## src/rtl/ct_reader.sv

```systemverilog
// Streams a length-prefixed message (ct[0]=L, ct[1..L]=bytes) from a sync-read memory.
// First beat 4 cycles after the start handshake; a 2-entry prefetch FIFO holds its head while out_ready is low.
module ct_reader #(
  parameter int ADDR_W = 8,
  parameter int DATA_W = 8
) (
  input  logic              clk,
  input  logic              rst_n,
  input  logic              en,
  output logic              rdy,
  output logic [ADDR_W-1:0] addr,
  input  logic [DATA_W-1:0] rddata,
  output logic [7:0]        len,
  output logic              out_valid,
  input  logic              out_ready,
  output logic [DATA_W-1:0] out_data,
  output logic [7:0]        out_idx,
  output logic              out_last
);

  localparam int PW = ADDR_W + 1;

  typedef enum logic [2:0] {IDLE, LEN_RD, LEN_CAP, STREAM, DRAIN} state_t;

  state_t            state;
  logic [PW-1:0]     p;
  logic              inflight;
  logic [DATA_W-1:0] fifo_mem [2];
  logic              wr_ptr;
  logic              rd_ptr;
  logic [1:0]        count;
  logic              pop;
  logic              issue;

  assign rdy       = (state == IDLE);
  assign out_valid = (count != 2'd0);
  assign out_data  = fifo_mem[rd_ptr];
  assign out_last  = out_valid && (out_idx == len - 8'd1);
  assign pop       = out_valid && out_ready;

  // A same-cycle pop frees a slot, so the fetch can run back-to-back at full rate
  // while the data in flight always lands in a free entry.
  assign issue = (state == STREAM) &&
                 (({1'b0, count} + {2'b0, inflight}) < (3'd2 + {2'b0, pop}));

  always_comb begin
    addr = '0;
    case (state)
      STREAM:  addr = p[ADDR_W-1:0];
      DRAIN:   addr = ADDR_W'(len);
      default: addr = '0;
    endcase
  end

  always_ff @(posedge clk or negedge rst_n) begin
    if (!rst_n) begin
      state       <= IDLE;
      p           <= '0;
      inflight    <= 1'b0;
      fifo_mem[0] <= '0;
      fifo_mem[1] <= '0;
      wr_ptr      <= 1'b0;
      rd_ptr      <= 1'b0;
      count       <= 2'd0;
      len         <= 8'd0;
      out_idx     <= 8'd0;
    end else begin
      if (inflight) begin
        fifo_mem[wr_ptr] <= rddata;
        wr_ptr           <= ~wr_ptr;
      end
      if (pop) begin
        rd_ptr  <= ~rd_ptr;
        out_idx <= out_idx + 8'd1;
      end
      count    <= count + {1'b0, inflight} - {1'b0, pop};
      inflight <= issue;
      if (issue) p <= p + PW'(1);

      case (state)
        IDLE: begin
          if (en) begin
            state   <= LEN_RD;
            out_idx <= 8'd0;
          end
        end
        LEN_RD: state <= LEN_CAP;
        LEN_CAP: begin
          len   <= 8'(rddata);
          p     <= PW'(1);
          state <= (8'(rddata) == 8'd0) ? IDLE : STREAM;
        end
        STREAM: begin
          if (issue && (p == PW'(len))) state <= DRAIN;
        end
        DRAIN: begin
          if (pop && out_last) state <= IDLE;
        end
        default: state <= IDLE;
      endcase
    end
  end

endmodule

```

## config.mk

```make
export PLATFORM = asap7
export DESIGN_NAME = ct_reader
export DESIGN_NICKNAME = d
export VERILOG_FILES = /design/src/rtl/ct_reader.sv
export SDC_FILE = /design/constraint.sdc
export NUM_CORES = 1
export LEC_CHECK = 0
export ABC_AREA = 1
export BUFFER_PORTS_ARGS = -buffer_cell BUFx2_ASAP7_75t_R
export CAP_MARGIN = 15
export CELL_PAD_IN_SITES_DETAIL_PLACEMENT = 0
export CELL_PAD_IN_SITES_GLOBAL_PLACEMENT = 1
export CORE_ASPECT_RATIO = 0.75
export CORE_MARGIN = 1
export CORE_UTILIZATION = 45
export CORNER = BC
export CTS_BUF_LIST = BUFx4_ASAP7_75t_R BUFx8_ASAP7_75t_R
export DETAILED_ROUTE_END_ITERATION = 8
export HOLD_SLACK_MARGIN = 6.0
export PLACE_DENSITY_LB_ADDON = 0.1
export SLEW_MARGIN = 30
export SYNTH_ARGS = -nofsm -noshare
export SYNTH_HDL_FRONTEND = slang
export SYNTH_SLANG_ARGS = --single-unit
```

## constraint.sdc

```tcl
# times in ps, capacitances in fF
create_clock -name clk -period 290 [get_ports clk]
set_input_delay 58 -clock clk [delete_from_list [all_inputs] [get_ports clk]]
set_output_delay 58 -clock clk [all_outputs]
set_load 1 [all_outputs]
```

==> flow_summary.json, run 1 <==
{
  "cts_tree": "built",
  "grt_pass1_wl_um": 1430,
  "syn-cell-area_um2": 45.4,
  "rr_worst_depth": 9,
  "fillers": 584,
  "slowest_stage": "DFFASRHQNx1",
  "coreArea_um2": 96.7,
  "p_comb_share_pct": 63.7,
  "cp.required_ps": 232,
  "critical_path.cell_chain": "BUFx6f -> NAND2x2 -> NOR2x2 -> NAND3x2 -> XOR2x1 -> XOR2x2 -> NOR2x2 -> BUFx3",
  "stdcell_count": 490,
  "drv_cap": 0,
  "nets": 439,
  "first_pass_iters": 3,
  "rsz0062_at_grt": "true",
  "rows": 31,
  "gp_congestion": 0.573,
  "worstPathArrival_ps": 231,
  "clock_path_buffers": 2,
  "rrSetupSlack_ps": 57,
  "drtIter0Drc": 56,
  "yosysSeqAreaShare_pct": 40.9,
  "root_buffer": "BUFx4",
  "fin_crit_sh_pct": 99.7,
  "remaining_drc_errors": 0,
  "crit-reg2reg-launch": "count[1]$_DFF_PN0_",
  "tightest_slew_ps": 167,
  "dp_hpwl_um": 692,
  "wirelength_um": 886,
  "drtAntennaViolNets": 0,
  "timing.rr.end": "state[0]$_DFFE_PN0P_",
  "cpMostUsedCell": "NOR2x2",
  "grt.total_usage_pct": 7.88,
  "synth_warnings": 1,
  "setup_violations": 0,
  "portBuffers": 46,
  "p_seq_share_pct": 27.1,
  "wire_per_inst_um": 1.81,
  "insertedDiodeCount": 0,
  "min_path_cells": 2,
  "swShare_pct": 45.6,
  "cts_num_sinks": 49,
  "power.density_nw_per_um2": 28100,
  "die_h_um": 10.7,
  "synth-main-ff-cell": "DFFASRHQNx1",
  "timing_hold_violations_final": 0,
  "intPower_mw": 0.821,
  "max_freq_mhz": 3460,
  "async_reset_ff_share_pct": 100,
  "ios": 47,
  "gr-total-overflow": 0,
  "grt_max_degree": 50,
  "finClkSkew_ps": 3.10,
  "dr_total_vias": 3166,
  "critical_path_class": "flip-flop to primary output",
  "clockPowerShare_pct": 9.1,
  "finalMaxSlewViolations": 0,
  "crit_path_max_fanout": 4,
  "slew-limit-headroom_pct": 47.8,
  "place_inst": 474,
  "peakVddDrop_uv": 4420,
  "critPathLaunchType": "flip-flop",
  "p_leak_nw": 27.5,
  "cts_inserted_buffers": 5,
  "outcome": "finished, final reports clean",
  "die_area_um2": 145,
  "synth_seq_cells": 49,
  "avgViaCountPerCell": 6.46,
  "cts.clk_slew.worst_paths_ps": 22,
  "clk_latency_ps": 45,
  "syn_inst": 326,
  "worstHoldStart": "rddata[3]",
  "end_kind": "primary output",
  "drive_gt1_share_pct": 32.9,
  "hold-path-endpoint": "len[3]$_DFFE_PN0P_",
  "die_w_um": 13.6,
  "p_sw_mw": 0.688,
  "synthDistinctLibCells": 34,
  "grt_pass1_vias": 2868,
  "slowest_delay_ps": 48,
  "syn_to_final_growth_pct": 18.2,
  "period_needed_ps": 289,
  "h-tree-depth": 2,
  "avgSynthCellArea_um2": 0.139,
  "hp-class": "input port to flip-flop",
  "setup_tns_ps": 0,
  "start_util_pct": 46.9,
  "cts_hold_buf": 0
}
## how the worst max path moves through the flow
stage | start | end | cells after the start
6_report | len[0]$_DFFE_PN0P_ | out_last | 8
5_1_grt | len[1]$_DFFE_PN0P_ | out_last | 11
4_1_cts | len[0]$_DFFE_PN0P_ | out_last | 11
3_5_place_dp | len[1]$_DFFE_PN0P_ | out_last | 8
3_3_place_gp | len[1]$_DFFE_PN0P_ | out_last | 8
2_1_floorplan | len[0]$_DFFE_PN0P_ | out_last | 7
## synthesized netlist by cell type (all sizes together) (8+ instances only)
library cell | count | area share (%)
NAND3 | 8 | 3.7
AOI21 | 14 | 3.6
NAND2 | 37 | 7.5
INV | 48 | 5.0
NOR2 | 30 | 6.2
OA21 | 22 | 4.9
AND2 | 18 | 3.5
OAI21 | 10 | 2.6
AND3 | 15 | 2.9
AO32 | 9 | 2.3
BUF | 13 | 3.0
DFFASRHQN | 49 | 41
AO21 | 21 | 4.0
## power by group through the flow
stage | combinational (mW) | sequential [mW] | clock, mW
floorplan | 0.802 | 0.398 | 0
global placement | 0.900 | 0.434 | 0
detailed placement | 0.906 | 0.434 | 0
CTS | 0.962 | 0.410 | 0.141
global route | 1.01 | 0.417 | 0.148
finish | 0.962 | 0.410 | 0.138
## kinds of logic (layout without fill, tap and decap cells)
family	count (synthesis)	after routing	synth area share [%]
buffers and inverters	61	115	8.03
AND/OR/NAND/NOR	119	119	26.4
XOR/XNOR	14	14	4.98
AO/OA/AOI/OAI	82	82	19.6
other	1	49	0.0964
flip-flops	49	49	40.9
## final cells by class
cell class | count | area (µm²) | share of cell area, %
tap | 62 | 1.81 | 3.37
tie | 49 | 2.14 | 3.99
clock buffer | 5 | 0.510 | 0.951
clock inverter | 3 | 0.248 | 0.462
multi-input combinational | 215 | 23.3 | 43.3
inverter | 48 | 2.29 | 4.27
sequential | 49 | 18.6 | 34.6
timing repair buffer | 59 | 4.83 | 8.99
## routing by layer
metal / vias up / routed length (µm) / GRT usage [%] / part of all wire [%]
M3: 160 / 391 / 14.0 / 44
M2: 1755 / 384 / 20.3 / 43
M4: 43 / 74 / 2.29 / 8.4
M5: 0 / 35 / 2.20 / 4.0
M6: 0 / 0 / 0 / 0
M7: - / 0 / 0 / 0
M1: 1208 / - / - / -
## state kept, by name (all words and copies together), names as in the netlist
signal	count
fifo_mem	16
p	9
len	8
out_idx	8
state	3
count	2
inflight	1
rd_ptr	1
wr_ptr	1
## what timing repair did
| action | in CTS | in global routing |
|---|---|---|
| gates cloned | 0 | 0 |
| setup endpoints to repair | 1 | 1 |
| setup buffers | 8 | 0 |
| resized for setup | 1 | 3 |
| hold endpoints to repair | 0 | 0 |
## per-stage QoR
step,hold WS (ps),utilization (%),total power [mW],setup WS [ps],cell area (µm²)
3_3_place_gp,47.1,53.5,1.33,36.3,51.7
4_1_cts,28.0,55.4,1.51,0.186,53.6
6_report,28.7,55.5,1.51,0.826,53.7
5_1_grt,27.2,55.5,1.57,-6.47,53.7
3_5_place_dp,47.4,53.5,1.34,32.3,51.7
2_1_floorplan,41.1,-,1.20,74.6,47.5
## placed cells by master (no fill, tap or decap), types with 5 or more instances in the layout
cell / synthesis / routed
BUFx3: 0 / 8
OAI21x1: 10 / 10
NAND2x1: 34 / 34
TIEHIx1: 1 / 49
XNOR2x2: 7 / 7
BUFx4: 0 / 5
INVx1: 42 / 42
AND3x1: 15 / 15
BUFx2: 7 / 45
AND2x2: 18 / 18
AO32x1: 9 / 9
XOR2x2: 6 / 6
DFFASRHQNx1: 49 / 49
AO21x1: 21 / 21
BUFx6f: 5 / 5
NOR2x1: 27 / 27
AOI21x1: 14 / 14
OA21x2: 22 / 22
## critical path, delay by kind of cell, from the launching register on
family / cells / cell delay, ps
XOR/XNOR: 2 / 50
buffers and inverters: 2 / 32
AND/OR/NAND/NOR: 4 / 55
flip-flops: 1 / 48
Power figures use the tool's default switching activity.
==> inputs of run 2 (changes only) <==
Clock period 290 ps to 306 ps, I/O delays scaled along.
==> flow_summary.json, run 2 (same netlist as run 1, synthesis figures left out) <==
{
  "critical_path.cell_chain": "BUFx3 -> XNOR2x2 -> AND2x2 -> NOR2x1 -> NAND2x1 -> NOR2x1 -> NAND3x2 -> NOR2x2 -> BUFx2",
  "p_leak_nw": 26.9,
  "outcome": "finished, final reports clean",
  "slew-limit-headroom_pct": 47.5,
  "setup_tns_ps": 0,
  "dr_total_vias": 3109,
  "power_mw": 1.42,
  "hold_ws_ps": 32.8,
  "min_path_cells": 2,
  "wl_m2_um": 382,
  "rsz0062_at_grt": "false",
  "cts_tree": "built",
  "cts.clk_slew.worst_paths_ps": 21,
  "slowest_stage": "DFFASRHQNx1",
  "insertedDiodeCount": 0,
  "dp_hpwl_um": 698,
  "crit-reg2reg-launch": "count[1]$_DFF_PN0_",
  "remaining_drc_errors": 0,
  "h-tree-depth": 2,
  "power.density_nw_per_um2": 26600,
  "worstHoldStart": "rddata[4]",
  "tightest_slew_ps": 168,
  "rows": 31,
  "nets": 435,
  "gr-total-overflow": 0,
  "start_util_pct": 46.9,
  "cpMostUsedCell": "NOR2x1",
  "avgViaCountPerCell": 6.40,
  "clk_latency_ps": 44,
  "grt.total_usage_pct": 7.89,
  "finalMaxSlewViolations": 0,
  "setup_violations": 0,
  "root_buffer": "BUFx4",
  "wirelength_um": 883,
  "coreArea_um2": 96.7,
  "hp-class": "input port to flip-flop",
  "timing.rr.end": "state[0]$_DFFE_PN0P_",
  "drive_gt1_share_pct": 32.3,
  "stdcell_count": 486,
  "finClkSkew_ps": 2.79,
  "die_area_um2": 145,
  "period_needed_ps": 296,
  "stdcell_area_um2": 53.2,
  "portBuffers": 46,
  "reg_top3": "fifo_mem: 16 flops, p: 9 flops",
  "grt_pass1_vias": 2918,
  "place_inst": 472,
  "cts_inserted_buffers": 5,
  "critPathLaunchType": "flip-flop",
  "die_h_um": 10.7,
  "wire_per_inst_um": 1.82,
  "rrSetupSlack_ps": 74,
  "drtIter0Drc": 90,
  "layout_common_cells": "DFFASRHQNx1, TIEHIx1, BUFx2",
  "end_kind": "primary output",
  "largest_reg_flops": 16,
  "critPathBufInv": 2,
  "regMostFlops": "fifo_mem",
  "critical_path_class": "flip-flop to primary output",
  "grt_max_degree": 50,
  "rr_worst_depth": 9,
  "clock_path_buffers": 2,
  "placed_area_um2": 51.6,
  "fin_ws_ps": 9.96,
  "cts_num_sinks": 49,
  "ios": 47,
  "hold-path-endpoint": "len[4]$_DFFE_PN0P_",
  "crit_path_max_fanout": 3,
  "grt_pass1_wl_um": 1430,
  "drtAntennaViolNets": 0,
  "wl_m4_um": 75,
  "fin_util_pct": 55.0,
  "worstPathArrival_ps": 235,
  "m3_length_um": 391,
  "max_freq_mhz": 3380,
  "crit_family": "simple AND/OR/NAND/NOR gates",
  "highest_layer": "M5",
  "drv_cap": 0,
  "worst-path-stages": 9,
  "first_pass_iters": 3,
  "peakVddDrop_uv": 5060,
  "timing_hold_violations_final": 0,
  "syn_to_final_growth_pct": 17.2,
  "gp_congestion": 0.567,
  "pre_cts_ws_ps": 44.6,
  "die_w_um": 13.6,
  "fin_crit_sh_pct": 96.7,
  "slowest_delay_ps": 57,
  "cp.required_ps": 245
}
[run 2: cell types whose count changed in the layout (fill, tap and decap cells not counted), sizes merged]
cell,change
BUF,-3
INV,-1
[run 2: per-layer routing]
metal / track usage [%] / vias to the layer above
M2: 20.1 / 1702
M6: 0 / 0
M3: 14.2 / 163
M5: 2.34 / 0
M7: 0 / -
M1: - / 1201
M4: 2.09 / 43
[run 2: final cells by class]
class	count	area [µm²]
clock buffers	6	0.612
multi-input cells	215	23.3
well taps	62	1.81
inverters	48	2.29
clock inverters	2	0.175
flip-flops and latches	49	18.6
repair buffers	55	4.32
tie cells	49	2.14
fillers	543	43.6
[run 2: power breakdown]
part           internal, mW  leakage (nW)  switching (mW)
combinational         0.419          21.0           0.461
sequential            0.302          5.26           0.102
clock                0.0514         0.587          0.0814
total                 0.772          26.9           0.644
[run 2: how the worst max path moves through the flow]
stage,start,endpoint
floorplan,len[0]$_DFFE_PN0P_,out_last
global placement,len[1]$_DFFE_PN0P_,out_last
detailed placement,len[1]$_DFFE_PN0P_,out_last
CTS,len[2]$_DFFE_PN0P_,out_last
global route,len[1]$_DFFE_PN0P_,out_last
finish,len[1]$_DFFE_PN0P_,out_last
[run 2: timing repair]
| item | in CTS | in global routing |
|---|---|---|
| resized for setup | 1 | 0 |
| setup endpoints to repair | 1 | 1 |
| hold buffers | 0 | 0 |
| setup buffers | 4 | 2 |
==> inputs of run 3 (changes only) <==
Settings changed: CORE_ASPECT_RATIO 0.75 to 2.
==> flow_summary.json, run 3 (same netlist as run 1, synthesis figures left out) <==
{
  "outcome": "finished, final reports clean",
  "crit-reg2reg-launch": "count[1]$_DFF_PN0_",
  "syn_to_final_growth_pct": 20.9,
  "portBuffers": 46,
  "rrSetupSlack_ps": 74,
  "die_w_um": 9.10,
  "start_util_pct": 45.7,
  "cts_hold_buf": 0,
  "critPathBufInv": 2,
  "peakVddDrop_uv": 5080,
  "cts_num_sinks": 49,
  "dp_hpwl_um": 755,
  "fin_util_pct": 55.3,
  "hp-class": "input port to flip-flop",
  "cts_inserted_buffers": 5,
  "period_needed_ps": 296,
  "clock_path_buffers": 2,
  "hold-path-endpoint": "len[6]$_DFFE_PN0P_",
  "slowest_stage": "DFFASRHQNx1",
  "end_kind": "primary output",
  "first_pass_iters": 3,
  "power.density_nw_per_um2": 26200,
  "crit_path_max_fanout": 4,
  "clk_latency_ps": 44,
  "drtIter0Drc": 54,
  "timing_hold_violations_final": 0,
  "top_usage_layer": "M3",
  "grt_max_degree": 50,
  "h-tree-depth": 2,
  "drv_cap": 0,
  "regMostFlops": "fifo_mem",
  "min_path_cells": 2,
  "setup_violations": 0,
  "fin_crit_sh_pct": 96.7,
  "slew-limit-headroom_pct": 37.1,
  "critical_path.cell_chain": "BUFx6f -> NAND2x2 -> NOR2x2 -> NAND2x2 -> NAND3x1 -> NAND2x1 -> NOR2x1 -> NAND3x2 -> NOR2x2 -> BUFx3",
  "critPathLaunchType": "flip-flop",
  "crit_family": "simple AND/OR/NAND/NOR gates",
  "reg_top3": "fifo_mem: 16 flops, p: 9 flops",
  "timing.rr.end": "state[0]$_DFFE_PN0P_",
  "setup_tns_ps": 0,
  "dr_total_vias": 3141,
  "gp_congestion": 0.561,
  "grt_use_m4_pct": 1.83,
  "ios": 47,
  "grt_pass1_vias": 3022,
  "use_m2_pct": 14.8,
  "cp-startpoint": "len[1]$_DFFE_PN0P_",
  "avgViaCountPerCell": 5.90,
  "grt.total_usage_pct": 8.42,
  "drive_gt1_share_pct": 32.9,
  "die_area_um2": 147,
  "p_leak_nw": 27.5,
  "groute.layer.m3.usage_pct": 20.5,
  "gr-total-overflow": 0,
  "fillers": 607,
  "layout_common_cells": "DFFASRHQNx1, TIEHIx1, BUFx2",
  "rr_worst_depth": 9,
  "die_h_um": 16.2,
  "cts.clk_slew.worst_paths_ps": 21,
  "max_freq_mhz": 3380,
  "cts_tree": "built",
  "nets": 439,
  "insertedDiodeCount": 0,
  "drtAntennaViolNets": 0,
  "rows": 52,
  "power_mw": 1.44,
  "worstPathArrival_ps": 235,
  "slowest_delay_ps": 48,
  "coreArea_um2": 99.3,
  "tightest_slew_ps": 201,
  "finClkSkew_ps": 2.49,
  "wire_per_inst_um": 1.79,
  "wirelength_um": 953,
  "remaining_drc_errors": 0,
  "grt_pass1_wl_um": 1520,
  "critical_path_class": "flip-flop to primary output",
  "worstHoldStart": "rddata[6]",
  "finalMaxSlewViolations": 0,
  "root_buffer": "BUFx4",
  "cp.required_ps": 245,
  "largest_reg_flops": 16
}
## run 3: cell count changes in the layout (fill, tap and decap cells not counted), sizes merged
cell / previous run / this run
BUF: 61 / 65
## run 3: repair_timing
| action | CTS | global route |
|---|---|---|
| resized for setup | 1 | 1 |
| endpoints found under the setup margin | 1 | 1 |
| pin swaps | 0 | 6 |
| setup buffers | 4 | 6 |
## run 3: routing by layer
metal / vias to the layer above / routed length [µm]
M5: 0 / 36
M3: 122 / 577
M2: 1776 / 289
M4: 35 / 50
M6: 0 / 0
M1: 1208 / -
M7: - / 0
## run 3: metrics by stage
| stage | hold WS (ps) | area [µm²] | setup WS [ps] | cells |
|---|---|---|---|---|
| 2_1_floorplan | 44.3 | 47.5 | 87.4 | 374 |
| 3_3_place_gp | 47.0 | 52.8 | 45.4 | 514 |
| 3_5_place_dp | 47.8 | 52.8 | 40.5 | 514 |
| 4_1_cts | 30.9 | 54.2 | 0.162 | 526 |
| 5_1_grt | 30.0 | 54.9 | -0.344 | 532 |
| 6_report | 32.2 | 54.9 | 10.2 | 532 |
## run 3: power breakdown
part	switching, mW	total, mW	internal (mW)	leakage [nW]
Combinational	0.474	0.904	0.430	21.7
Clock	0.0831	0.135	0.0514	0.587
Sequential	0.0972	0.399	0.301	5.26
Total	0.654	1.44	0.783	27.5
## run 3: cell type report
cell class | count | area, µm² | share of cell area, %
Multi-Input combinational cell | 215 | 23.3 | 42.4
Sequential cell | 49 | 18.6 | 33.8
Timing Repair Buffer | 59 | 4.80 | 8.74
Tap cell | 104 | 3.03 | 5.53
Inverter | 48 | 2.29 | 4.17
Tie cell | 49 | 2.14 | 3.91
Clock buffer | 6 | 0.612 | 1.12
Clock inverter | 2 | 0.175 | 0.319
## run 3: worst max-delay path by stage
stage,to,slack (ps),depth (start not counted)
after global routing,out_last,-0.3,10
after floorplan,out_last,87,7
after CTS,out_last,0.2,8
after detailed placement,out_last,40,8
final,out_last,10,10
after global placement,out_last,45,8
